`src/rtl/tag_release_table.sv`:
```
// Out-of-order completion tracker. Tags are allocated in issue order and
// retired by tag match in any order; among duplicate tags the oldest is
// retired first. Lookup ports report conflicts against outstanding tags.
//
// Ports:
//   clk_i, rst_ni      clock, asynchronous active-low reset
//   alloc_*            allocate a tag (ready = table not full)
//   release_*          retire the oldest entry matching release_data_i
//                      (ready = some valid entry matches, independent of valid)
//   lookup_data_i      per-port tag to test
//   lookup_match_o     per-port: some valid entry equals the tag
//   count_o            number of valid entries
//   empty_o, full_o    count_o == 0, count_o == DEPTH
module tag_release_table #(
    parameter int unsigned DEPTH        = 4,
    parameter int unsigned DATA_WIDTH   = 32,
    parameter int unsigned LOOKUP_PORTS = 1,
    parameter type         dtype        = logic [DATA_WIDTH-1:0]
) (
    input  logic                         clk_i,
    input  logic                         rst_ni,
    input  logic                         alloc_valid_i,
    output logic                         alloc_ready_o,
    input  dtype                         alloc_data_i,
    input  logic                         release_valid_i,
    output logic                         release_ready_o,
    input  dtype                         release_data_i,
    input  dtype                         lookup_data_i [LOOKUP_PORTS],
    output logic [LOOKUP_PORTS-1:0]      lookup_match_o,
    output logic [$clog2(DEPTH+1)-1:0]   count_o,
    output logic                         empty_o,
    output logic                         full_o
);

    localparam int unsigned AW = $clog2(DEPTH);
    localparam int unsigned CW = $clog2(DEPTH+1);

    logic [DEPTH-1:0] valid_q;
    dtype             tag_q [DEPTH];
    logic [AW-1:0]    age_q [DEPTH];
    logic [CW-1:0]    count_q;
    logic             full_q;
    logic             empty_q;

    logic [DEPTH-1:0] valid_d;
    dtype             tag_d [DEPTH];
    logic [AW-1:0]    age_d [DEPTH];
    logic [CW-1:0]    count_d;

    logic [AW-1:0]    free_idx;
    logic             free_found;
    logic [AW-1:0]    victim_idx;
    logic [AW-1:0]    victim_age;
    logic             rel_hit;
    logic             alloc_fire;
    logic             rel_fire;

    // Lowest-index invalid entry, from pre-cycle state.
    always_comb begin
        free_idx   = '0;
        free_found = 1'b0;
        for (int i = 0; i < int'(DEPTH); i++) begin
            if (!valid_q[i] && !free_found) begin
                free_idx   = AW'(i);
                free_found = 1'b1;
            end
        end
    end

    // Oldest (largest age) valid entry matching the release tag.
    always_comb begin
        victim_idx = '0;
        victim_age = '0;
        rel_hit    = 1'b0;
        for (int i = 0; i < int'(DEPTH); i++) begin
            if (valid_q[i] && (tag_q[i] == release_data_i) &&
                (!rel_hit || (age_q[i] > victim_age))) begin
                victim_idx = AW'(i);
                victim_age = age_q[i];
                rel_hit    = 1'b1;
            end
        end
    end

    assign alloc_fire = alloc_valid_i && !full_q;
    assign rel_fire   = release_valid_i && rel_hit;

    // Next entry state: release decrement first, then alloc increment of survivors.
    always_comb begin
        for (int i = 0; i < int'(DEPTH); i++) begin
            valid_d[i] = valid_q[i];
            tag_d[i]   = tag_q[i];
            age_d[i]   = age_q[i];
            if (rel_fire) begin
                if (AW'(i) == victim_idx) begin
                    valid_d[i] = 1'b0;
                end else if (valid_q[i] && (age_q[i] > victim_age)) begin
                    age_d[i] = age_q[i] - AW'(1);
                end
            end
            if (alloc_fire) begin
                if (valid_d[i]) begin
                    age_d[i] = age_d[i] + AW'(1);
                end else if (AW'(i) == free_idx) begin
                    // free_idx was invalid pre-cycle, so it is never this cycle's victim
                    valid_d[i] = 1'b1;
                    tag_d[i]   = alloc_data_i;
                    age_d[i]   = '0;
                end
            end
        end
        count_d = count_q + CW'(alloc_fire) - CW'(rel_fire);
    end

    // Entry and occupancy registers.
    always_ff @(posedge clk_i or negedge rst_ni) begin
        if (!rst_ni) begin
            valid_q <= '0;
            for (int i = 0; i < int'(DEPTH); i++) begin
                tag_q[i] <= '0;
                age_q[i] <= '0;
            end
            count_q <= '0;
            full_q  <= 1'b0;
            empty_q <= 1'b1;
        end else begin
            valid_q <= valid_d;
            for (int i = 0; i < int'(DEPTH); i++) begin
                tag_q[i] <= tag_d[i];
                age_q[i] <= age_d[i];
            end
            count_q <= count_d;
            full_q  <= (count_d == CW'(DEPTH));
            empty_q <= (count_d == '0);
        end
    end

    // Conflict lookup over registered entries only.
    always_comb begin
        lookup_match_o = '0;
        for (int p = 0; p < int'(LOOKUP_PORTS); p++) begin
            for (int i = 0; i < int'(DEPTH); i++) begin
                if (valid_q[i] && (tag_q[i] == lookup_data_i[p])) begin
                    lookup_match_o[p] = 1'b1;
                end
            end
        end
    end

    assign release_ready_o = rel_hit;
    assign alloc_ready_o   = !full_q;
    assign count_o         = count_q;
    assign full_o          = full_q;
    assign empty_o         = empty_q;

endmodule

```
`config.mk`:
```
export PLATFORM = asap7
export DESIGN_NAME = tag_release_table
export DESIGN_NICKNAME = d
export VERILOG_FILES = /design/src/rtl/tag_release_table.sv
export SDC_FILE = /design/constraint.sdc
export NUM_CORES = 1
export LEC_CHECK = 0
export BUFFER_PORTS_ARGS = -buffer_cell BUFx2_ASAP7_75t_R
export CAP_MARGIN = 20
export CELL_PAD_IN_SITES_DETAIL_PLACEMENT = 1
export CELL_PAD_IN_SITES_GLOBAL_PLACEMENT = 1
export CORE_MARGIN = 2
export CORE_UTILIZATION = 42
export CORNER = WC
export CTS_CLUSTER_SIZE = 25
export DETAILED_ROUTE_END_ITERATION = 8
export PLACE_DENSITY_LB_ADDON = 0.15
export SLEW_MARGIN = 20
export SYNTH_ARGS = -nofsm -noshare
export SYNTH_HDL_FRONTEND = slang
export SYNTH_SLANG_ARGS = --single-unit
```
`constraint.sdc`:
```
# times in ps, capacitances in fF
create_clock -name clk_i -period 1340 [get_ports clk_i]
set_input_delay 134 -clock clk_i [delete_from_list [all_inputs] [get_ports clk_i]]
set_output_delay 134 -clock clk_i [all_outputs]
set_load 1 [all_outputs]
```
==> summary.md, run 1 <==
| Metric | Value |
|---|---|
| Status | finished, final reports clean |
| Crit Path Class | reg2reg |
| Initial Utilization | 42.65% |
| All-Layer GR Usage | 13.12% |
| Final worst path period share | 78.26% |
| Crit. End Element | flip-flop |
| Req. time, crit path | 1442 ps |
| First-pass GRT wire length | 9087 um |
| Num ports | 108 |
| Area contributors post-synth | DFFASRHQNx1 (31%), NOR2x1 (8.4%), AO21x1 (8.1%) |
| CP startpoint | tag_q[82]$_DFFE_PN0P_ |
| RSZ-0062 raised after global routing | no |
| Period minus WS final | 1049 ps |
| Peak VDD IR | 0.0006525 V |
| Vias in the first global route | 13052 |
| CTS Buffer Depth | 2 |
| Slew Viols, Final | 0 |
| P_leak | 2048 nW |
| Diodes inserted | 0 |
| Largest net degree at the start of global routing | 73 |
| # DRC | 0 |
| Most common cell after layout, fill and taps aside | NOR2x1 |
| Num rows | 75 |
| Fin Setup TNS | 0 ps |
| CTS Sinks | 145 |
| Commonest cells after routing, fill and taps aside | NOR2x1 (169), AO21x1 (162), DFFASRHQNx1 (145), TIEHIx1 (145), BUFx2 (112) |
| Worst-path fanout max | 61 |
| Placer Congestion | 0.6842 |
| Yosys cell types | 44 |
| Number of buffers created by CTS | 17 |
| Slew @ Worst Pin | 240.6 ps |
| Syn avg cell area | 0.1334 sq um |
| PwrDens | 1160 nW/um^2 |
| Via density | 9.131 |
| M2 Routed Length | 2280 um |
| Clk_skew | 8.423 ps |
| Post-synth top area cell | DFFASRHQNx1 |
| Worst skew pair latency | 135 ps |
| Reg2Reg Capture Point | tag_q[108]$_DFFE_PN0P_ |
| Sequential area share after synthesis | 31.26% |
| Ys Warns | 1 |
| Worst setup path end | tag_q[108]$_DFFE_PN0P_ |
| IO buf count | 107 |
| Fmax | 953.5 MHz |
| H-tree depth | 4 |
| Share of cells above drive strength 1 | 28.01% |
| Slew HR | 24.82% |
| Cell area after synthesis | 175.8 sq um |
| Vert. Die Dim | 24.46 um |
| Layout area overhead | 9.536% |
| Core ar. | 412.3 sq um |
| Starting DRT DRC Count | 390 |
| Placed Instances | 1619 |
| Critical path arrival | 1151 ps |
| Crit path launch type | flip-flop |
| Hold crit path type | in2async |
| Reg-to-reg startpoint | tag_q[82]$_DFFE_PN0P_ |
| Final nets | 1593 |
| WL final | 6640 um |
| Mapped Cells | 1318 |
| Max stage delay on crit path | 150 ps |
| Avg WL per Cell | 4.017 um |
| Detailed Routing Iterations Pass 1 | 5 |
| Post-synth top area share | 31.26% |
| Register-to-Register Path Depth | 13 |
| Via Count | 15094 |
| R2R setup slack | 291 ps |
| Die ar. | 598.3 sq um |
| Setup Fix Bufs, Post-CTS | 0 |
| Max_cap viols | 0 |
| DR WL M4 | 836 um |
| Finished Layout Cells | 1653 |
| CP max stage cell | DFFASRHQNx1 |
| Final hold violations | 0 |
| Flops & latches, synth | 145 |
| Detail Route Antenna Nets | 0 |
| CTS tree | built |
| HPWL after DPL | 5255 um |
| Number of buffers inserted by hold repair at cts | 0 |
| CTS clk-pin slew, worst paths | 24 ps |
| # resized after CTS | 0 |
| CTS root buf | BUFx4 |
| Async SR Flop Fraction | 100.0% |
| Grt total ovfl | 0 |
| Main synth FF type | DFFASRHQNx1 |
| Die width | 24.46 um |
| Setup Viol. Count Final | 0 |
| Critical path, cell by cell | AND2x2, OR4x1, OR4x1, OR5x1, OR4x1, AO31x2, AO221x1, AO21x1, AO21x1, AO21x1, NAND2x2, BUFx5, OA21x2 |
| DR WL M3 | 3243 um |
worst min-delay path by stage:
| stage | startpoint | endpoint | slack (ps) | cells past startpoint |
|---|---|---|---|---|
| floorplan | rst_ni | empty_o$_DFF_PN1_ | 91 | 0 |
| global placement | tag_q[108]$_DFFE_PN0P_ | tag_q[108]$_DFFE_PN0P_ | 117 | 2 |
| detailed placement | tag_q[108]$_DFFE_PN0P_ | tag_q[108]$_DFFE_PN0P_ | 117 | 2 |
| CTS | rst_ni | age_q[0]$_DFF_PN0_ | 15 | 1 |
| global route | rst_ni | age_q[0]$_DFF_PN0_ | 13 | 2 |
| finish | rst_ni | age_q[0]$_DFF_PN0_ | 21 | 2 |
synthesized netlist by cell type, types with 26 or more instances:
library cell	count
BUFx2	83
OR4x1	57
NAND2x1	78
AND2x2	57
AO21x1	162
OR3x1	26
OR5x1	37
XOR2x2	26
INVx1	54
DFFASRHQNx1	145
OA21x2	49
AO221x1	31
XNOR2x2	79
NOR2x1	169
AND3x1	26
OAI22x1	34
per-stage QoR:
| step | utilization (%) | total power, mW | setup WS [ps] | area (sq um) | hold slack [ps] |
|---|---|---|---|---|---|
| after global routing | 46.72 | 0.2292 | 274.5 | 192.6 | 12.83 |
| final | 46.72 | 0.2235 | 291.3 | 192.6 | 21.48 |
| after detailed placement | 45.23 | 0.1281 | 266.4 | 186.4 | 117.0 |
| after floorplan | - | 0.1160 | 455.2 | 182.1 | 91.16 |
| after global placement | 45.23 | 0.1281 | 276.8 | 186.4 | 116.9 |
| after CTS | 46.54 | 0.2233 | 313.7 | 191.9 | 15.16 |
where the power goes:
part           switching (mW)  internal (mW)
combinational          0.0228         0.0163
sequential            0.00240         0.0841
clock                  0.0425         0.0533
cell type report:
class,instances,area (sq um)
inverters,54,2.362
clock buffers,21,4.126
clock inverters,9,1.283
flip-flops and latches,145,54.97
tie cells,145,6.342
fillers,2718,219.6
multi-input cells,1010,109.8
well taps,150,4.374
repair buffers,119,9.302
critical path, delay by kind of cell (launching register included):
family,cells,cell delay (ps)
DFF,1,150
AOI/OAI and AO/OA,6,346
buffers and inverters,1,98
and+or+nand+nor,6,381
flip-flops by register name (all words and copies together) (netlist names):
signal,flops
full_o,1
valid_q,4
tag_q,128
age_q,8
empty_o,1
count_o,3
cell families after synthesis:
kind of cell | synth area share [%]
and+or+nand+nor | 28.53
AOI/OAI and AO/OA | 23.70
buffers and inverters | 6.244
DFF | 31.26
xor gates and xnor gates | 9.975
adders and majority gates | 0.2653
other | 0.02488
per-layer routing:
| metal | track usage [%] | up-vias | part of all wire [%] |
|---|---|---|---|
| M5 | 3.742 | 2 | 4.2 |
| M7 | 0 | - | 0 |
| M2 | 28.08 | 8579 | 34 |
| M6 | 0 | 0 | 0 |
| M3 | 27.24 | 1393 | 49 |
| M4 | 4.781 | 199 | 13 |
| M1 | - | 4921 | - |
Note: power is estimated with default switching activity, not from simulation.
==> inputs of run 2 (changes only) <==
==> constraint.sdc (replaced) <==
# times in ps, capacitances in fF
create_clock -name clk_i -period 1060 [get_ports clk_i]
set_input_delay 106 -clock clk_i [delete_from_list [all_inputs] [get_ports clk_i]]
set_output_delay 106 -clock clk_i [all_outputs]
set_load 1 [all_outputs]
==> run 2 against run 1 <==
Hold slack got worse by 9.0 ps; clock power rose by 26%; largest cell class unchanged; sequential share of layout area fell by 0.45 points; largest power group unchanged; flip-flop and latch count did not move; setup slack got worse by 210 ps; first-iteration DRC count fell by 7.2%; non-clock buffer count rose by 46.
==> summary.md, run 2 (synthesis gave the netlist of run 1 again) <==
| Metric | Value |
|---|---|
| Status | finished, final reports clean |
| # resized after CTS | 0 (unchanged) |
| Via density | 9.065 (-0.72%) |
| Slew HR | 21.63% (-3.2 points) |
| Grt total ovfl | 0 (unchanged) |
| CTS Sinks | 145 (unchanged) |
| Worst setup path end | tag_q[112]$_DFFE_PN0P_ |
| # DRC | 0 (unchanged) |
| Placed Instances | 1643 (+1.5%) |
| Internal | 194.6 uW (+27%) |
| Setup Viol. Count Final | 0 (unchanged) |
| CP max stage cell | DFFASRHQNx1 |
| Vias in the first global route | 13139 (+0.67%) |
| R2R setup slack | 80 ps (-211 ps) |
| HPWL after DPL | 5492 um (+4.5%) |
| First-pass GRT wire length | 9370 um (+3.1%) |
| Worst skew pair latency | 136 ps (about the same) |
| Fin util | 47.46% (+0.74 points) |
| Reg2Reg Capture Point | tag_q[112]$_DFFE_PN0P_ |
| Finished Layout Cells | 1701 (+2.9%) |
| Avg WL per Cell | 4.048 um (+0.78%) |
| Sequential Power Share | 38.8% (about the same) |
| Crit. End Element | flip-flop |
| Worst-path fanout max | 61 (unchanged) |
| CP startpoint | tag_q[82]$_DFFE_PN0P_ |
| Vert. Die Dim | 24.46 um (unchanged) |
| Register-to-Register Path Depth | 14 (+1) |
| Largest register FFs | 128 (unchanged) |
| Die width | 24.46 um (unchanged) |
| Core ar. | 412.3 sq um (unchanged) |
| Critical path, cell by cell | AND2x2, OR4x1, OR4x1, OR5x1, OR4x1, NAND3x1, MAJx2, AO21x1, AND3x1, AO21x1, NAND2x2, BUFx6f, NAND2x1, OA21x2 |
| CTS tree | built |
| Hold crit path type | in2reg |
| Most common cell after layout, fill and taps aside | NOR2x1 |
| Critical path arrival | 1083 ps (-68 ps) |
| Max stage delay on crit path | 148 ps (-2 ps) |
| IO buf count | 107 (unchanged) |
| Num rows | 75 (unchanged) |
| Fmax | 1021 MHz (+7.0%) |
| Final nets | 1639 (+2.9%) |
| Initial Utilization | 42.65% (unchanged) |
| CTS Buffer Depth | 2 (unchanged) |
| DR WL M4 | 955 um (+14%) |
| Via Count | 15420 (+2.2%) |
| Period minus WS final | 979.7 ps (-69.06 ps) |
| Largest regs | tag_q: 128 flops, age_q: 8 flops, valid_q: 4 flops |
| Diodes inserted | 0 (unchanged) |
| Max_cap viols | 0 (unchanged) |
| Detail Route Antenna Nets | 0 (unchanged) |
| Worst path buffer plus inverter count | 1 (unchanged) |
| Starting DRT DRC Count | 362 (-7.2%) |
| Fin Setup TNS | 0 ps (unchanged) |
| CTS root buf | BUFx4 |
| Crit Path Class | reg2reg |
| Setup Fix Bufs, Post-CTS | 0 (unchanged) |
| Final worst path period share | 92.42% (+14 points) |
| Layout area overhead | 11.28% |
| Crit path launch type | flip-flop |
| DR WL M3 | 3270 um (+0.83%) |
| Req. time, crit path | 1163 ps (-279 ps) |
| Crit path depth | 14 (+1) |
| Reg-to-reg startpoint | tag_q[82]$_DFFE_PN0P_ |
| Place WS | 86.65 ps (-179.7 ps) |
| All-Layer GR Usage | 13.58% (+0.47 points) |
| Psw | 86.28 uW (+27%) |
| Largest net degree at the start of global routing | 73 (unchanged) |
| Number of buffers created by CTS | 17 (unchanged) |
| Placer Congestion | 0.6738 (-1.5%) |
| Hold wc startpoint | alloc_data_i[29] |
| WL final | 6886 um (+3.7%) |
| Number of buffers inserted by hold repair at cts | 5 (+5) |
| Num ports | 108 (unchanged) |
| CTS clk-pin slew, worst paths | 24 ps (about the same) |
| H-tree depth | 4 (unchanged) |
| RSZ-0062 raised after global routing | no |
| Share of cells above drive strength 1 | 30.24% (+2.2 points) |
| Slew Viols, Final | 0 (unchanged) |
| Peak VDD IR | 0.0007307 V (+12%) |
| Gate power share | 18.6% (+0.4 points) |
| P_leak | 2112 nW (+3.1%) |
| Clock network power share | 42.6% (-0.3 points) |
| Most frequent CP cell | OR4x1 |
| Commonest cells after routing, fill and taps aside | NOR2x1 (169), AO21x1 (162), BUFx2 (159), DFFASRHQNx1 (145), TIEHIx1 (145) |
| Detailed Routing Iterations Pass 1 | 6 (+1) |
| Top reg by flops | tag_q |
| M2 Routed Length | 2243 um (-1.6%) |
| Final hold violations | 0 (unchanged) |
| Die ar. | 598.3 sq um (unchanged) |
| Slew @ Worst Pin | 250.8 ps (+10.19 ps) |
| Worst setup margin | 80.32 ps (-210.9 ps) |
| Min Hold Slack | 12.52 ps (-8.962 ps) |
| Clk_skew | 10.67 ps (+2.246 ps) |
| PwrDens | 1446 nW/um^2 (+25%) |
| Delay-heaviest family, CP | simple AND/OR/NAND/NOR gates |
| Net Sw Frac | 30.49% (+0.19 points) |
## run 2: how the worst min path moves through the flow
stage,slack (ps),endpoint,cells after the start
after floorplan,63,empty_o$_DFF_PN1_,0
after detailed placement,120,tag_q[108]$_DFFE_PN0P_,2
after global placement,118,tag_q[108]$_DFFE_PN0P_,2
after CTS,0.4,tag_q[20]$_DFFE_PN0P_,2
final,13,tag_q[61]$_DFFE_PN0P_,2
after global routing,0.6,tag_q[2]$_DFFE_PN0P_,2
## run 2: final cells by class
class	instances	area, sq um
clock buffer	22	4.097
clock inverter	10	0.9185
fill	2738	216.6
inverter	54	2.362
multi-input combinational	1010	109.8
sequential	145	54.97
tap	150	4.374
tie	145	6.342
timing repair buffer	165	12.76
## run 2: worst reg2reg max path, delay by kind of cell, from the launching register on
| kind | cells | stage delay, ps |
|---|---|---|
| AOI/OAI and AO/OA | 3 | 141 |
| adders and majority gates | 1 | 50 |
| buffers and inverters | 1 | 63 |
| DFF | 1 | 148 |
| and+or+nand+nor | 9 | 545 |
## run 2: power by group through the flow
stage	Sequential [mW]	Clock [mW]	Combinational (mW)
after global placement	0.112	0	0.0493
after detailed placement	0.112	0	0.0494
after global routing	0.110	0.127	0.0539
after floorplan	0.111	0	0.0351
after CTS	0.110	0.122	0.0498
final	0.110	0.121	0.0526
## run 2: stage by stage
stage | area, sq um | total power, mW
floorplan | 182.1 | 0.1461
global placement | 188.3 | 0.1615
detailed placement | 188.3 | 0.1616
CTS | 193.6 | 0.2817
global route | 195.7 | 0.2901
finish | 195.7 | 0.2830
## run 2: per-layer routing
layer	global-route usage [%]	up-vias	part of all wire, %
M5	4.924	10	5.8
M6	0	0	0.22
M7	0	-	0
M2	28.61	8672	33
M3	27.10	1471	47
M4	5.904	252	14
M1	-	5015	-
==> inputs of run 3 (changes only) <==
--- a/config.mk
+++ b/config.mk
@@ -14,8 +14,9 @@
 export CORNER = WC
 export CTS_CLUSTER_SIZE = 25
 export DETAILED_ROUTE_END_ITERATION = 8
+export HOLD_SLACK_MARGIN = 15.0
 export PLACE_DENSITY_LB_ADDON = 0.15
-export SLEW_MARGIN = 20
+export SLEW_MARGIN = 15
 export SYNTH_ARGS = -nofsm -noshare
 export SYNTH_HDL_FRONTEND = slang
 export SYNTH_SLANG_ARGS = --single-unit
==> constraint.sdc (replaced) <==
# times in ps, capacitances in fF
create_clock -name clk_i -period 977 [get_ports clk_i]
set_input_delay 97.7 -clock clk_i [delete_from_list [all_inputs] [get_ports clk_i]]
set_output_delay 97.7 -clock clk_i [all_outputs]
set_load 1 [all_outputs]
==> run 3 against run 2 <==
Highest routed layer is now M7; die area unchanged; critical endpoint is now tag_q[97]$_DFFE_PN0P_; final area is 2.7% higher; largest cell class unchanged; hold slack improved by 13 ps.
==> summary.md, run 3 (synthesis gave the netlist of run 1 again) <==
| Metric | Value |
|---|---|
| Worst path buffer plus inverter count | 1 (unchanged) |
| Final instance area | 200.9 sq um (+2.7%) |
| Placed Instances | 1684 (+2.5%) |
| Number of buffers created by CTS | 17 (unchanged) |
| Clock network power share | 42.8% (+0.2 points) |
| HPWL after DPL | 5690 um (+3.6%) |
| WL final | 7094 um (+3.0%) |
| Fin util | 48.74% (+1.3 points) |
| Max stage delay on crit path | 136 ps (-11 ps) |
| Crit path launch type | flip-flop |
| Crit Path Class | reg2reg |
| Crit path depth | 14 (unchanged) |
| Placed cell area | 191.4 sq um (+1.6%) |
| Clk_skew | 16.99 ps (+6.326 ps) |
| Top reg by flops | tag_q |
| Largest regs | tag_q: 128 flops, age_q: 8 flops, valid_q: 4 flops |
| First-pass GRT wire length | 9634 um (+2.8%) |
| Core ar. | 412.3 sq um (unchanged) |
| Worst-path fanout max | 32 (-48%) |
| Slew @ Worst Pin | 266.1 ps (+15.34 ps) |
| R2R setup slack | 12 ps (-69 ps) |
| CTS Sinks | 145 (unchanged) |
| H-tree depth | 4 (unchanged) |
| Delay-heaviest family, CP | simple AND/OR/NAND/NOR gates |
| Share of cells above drive strength 1 | 33.00% (+2.8 points) |
| CTS root buf | BUFx4 |
| Initial Utilization | 42.65% (unchanged) |
| Largest net degree at the start of global routing | 70 (-4.1%) |
| # DRC | 0 (unchanged) |
| Layout area overhead | 14.27% |
| Psw | 102.5 uW (+19%) |
| Net Sw Frac | 32.73% (+2.2 points) |
| CTS clk-pin slew, worst paths | 29 ps (+4 ps) |
| Peak VDD IR | 0.001034 V (+42%) |
| Final nets | 1703 (+3.9%) |
| Die ar. | 598.3 sq um (unchanged) |
| P_leak | 2207 nW (+4.5%) |
| # fillers | 2799 (+2.2%) |
| Grt total ovfl | 0 (unchanged) |
| Crit. End Element | flip-flop |
| Critical path arrival | 1067 ps (-16 ps) |
| Most frequent CP cell | OR5x1 |
| Fmax | 1036 MHz (+1.5%) |
| Hold path depth | 3 (+1) |
| Worst skew pair latency | 141 ps (+5 ps) |
| Req. time, crit path | 1079 ps (-85 ps) |
| IO buf count | 107 (unchanged) |
| Via density | 8.855 (-2.3%) |
| Final worst path period share | 98.82% (+6.4 points) |
| Final hold violations | 0 (unchanged) |
| Diodes inserted | 0 (unchanged) |
| CTS Buffer Depth | 2 (unchanged) |
| Starting DRT DRC Count | 405 (+12%) |
| Placer Congestion | 0.6943 (+3.0%) |
| Worst setup path end | tag_q[97]$_DFFE_PN0P_ |
| Via Count | 15629 (+1.4%) |
| Finished Layout Cells | 1765 (+3.8%) |
| RSZ-0062 raised after global routing | no |
| Avg WL per Cell | 4.019 um (-0.71%) |
| CP max stage cell | DFFASRHQNx1 |
| Max_cap viols | 0 (unchanged) |
| Register-to-Register Path Depth | 14 (unchanged) |
| Num rows | 75 (unchanged) |
| CTS tree | built |
| Slew Viols, Final | 0 (unchanged) |
| Setup Viol. Count Final | 0 (unchanged) |
| Sequential Power Share | 37.8% (-1.0 points) |
| Reg-to-reg startpoint | tag_q[90]$_DFFE_PN0P_ |
| Slew HR | 16.84% (-4.8 points) |
| PwrDens | 1558 nW/um^2 (+7.7%) |
| Vert. Die Dim | 24.46 um (unchanged) |
| Die width | 24.46 um (unchanged) |
| All-Layer GR Usage | 13.99% (+0.40 points) |
| CP startpoint | tag_q[90]$_DFFE_PN0P_ |
| Gate power share | 19.4% (+0.8 points) |
| Status | finished, final reports clean |
| Fin Setup TNS | 0 ps (unchanged) |
| Detail Route Antenna Nets | 0 (unchanged) |
| Detailed Routing Iterations Pass 1 | 4 (-2) |
| Critical path, cell by cell | NOR2x1, OR5x1, OR5x1, OR5x1, OR4x1, NAND3x1, MAJx2, AO21x1, AND3x1, AO21x1, NAND2x2, BUFx6f, NAND2x1, OA21x2 |
| Most common cell after layout, fill and taps aside | BUFx2 |
| Hold crit path type | in2reg |
| Largest register FFs | 128 (unchanged) |
| Commonest cells after routing, fill and taps aside | BUFx2 (222), NOR2x1 (169), AO21x1 (162), DFFASRHQNx1 (145), TIEHIx1 (145) |
| Reg2Reg Capture Point | tag_q[97]$_DFFE_PN0P_ |
| Internal | 208.4 uW (+7.1%) |
| Period minus WS final | 965.5 ps (-14.20 ps) |
| Num ports | 108 (unchanged) |
| Vias in the first global route | 13586 (+3.4%) |
-- run 3: area by class of cell --
cell class	instances	area, sq um	share of cell area, %
well taps	150	4.374	2.177
clock inverters	14	2.347	1.168
tie cells	145	6.342	3.157
multi-input cells	1010	109.8	54.67
flip-flops and latches	145	54.97	27.36
repair buffers	229	17.12	8.519
clock buffers	18	3.572	1.778
inverters	54	2.362	1.176
-- run 3: worst min-delay path by stage --
| stage | startpoint | slack (ps) | to |
|---|---|---|---|
| floorplan | rst_ni | 55 | empty_o$_DFF_PN1_ |
| global placement | tag_q[125]$_DFFE_PN0P_ | 116 | tag_q[125]$_DFFE_PN0P_ |
| detailed placement | tag_q[125]$_DFFE_PN0P_ | 117 | tag_q[125]$_DFFE_PN0P_ |
| CTS | rst_ni | 15 | empty_o$_DFF_PN1_ |
| global route | alloc_data_i[16] | 15 | tag_q[80]$_DFFE_PN0P_ |
| finish | alloc_data_i[16] | 25 | tag_q[80]$_DFFE_PN0P_ |
-- run 3: power by group through the flow --
stage / combinational, mW / clock, mW / sequential, mW
2_1_floorplan: 0.0379 / 0 / 0.120
3_3_place_gp: 0.0561 / 0 / 0.121
3_5_place_dp: 0.0561 / 0 / 0.121
4_1_cts: 0.0585 / 0.135 / 0.118
5_1_grt: 0.0620 / 0.140 / 0.118
6_report: 0.0607 / 0.134 / 0.118
-- run 3: metal layers --
metal	global-route usage, %	up-vias	wire [um]
M1	-	5144	-
M2	28.48	8825	2317
M3	28.57	1418	3406
M4	5.793	232	940
M5	5.285	8	406
M6	0.2872	2	17
M7	0.09454	-	5
-- run 3: metrics by stage --
stage,total power [mW],worst slack [ps],hold WS (ps)
after floorplan,0.1583,109.4,54.86
after global placement,0.1770,47.98,116.0
after detailed placement,0.1771,42.33,116.6
after CTS,0.3115,35.85,15.48
after global routing,0.3205,5.304,15.14
final,0.3130,11.52,25.29
-- run 3: repair_timing --
action / 4_1_cts / 5_1_grt
setup buffers: 0 / 0
hold buffers: 36 / 13
endpoints found under the hold margin: 165 / 28
setup endpoints to repair: 0 / 0
-- run 3: worst register-to-register path, stage delays in order, from the launching register on --
cell and delay, ps:
DFFASRHQNx1 136, NOR2x1 59, OR5x1 74, OR5x1 80, OR5x1 78, OR4x1 82, NAND3x1 39, MAJx2 51
AO21x1 50, AND3x1 51, AO21x1 54, NAND2x2 26, BUFx6f 47, NAND2x1 62, OA21x2 39
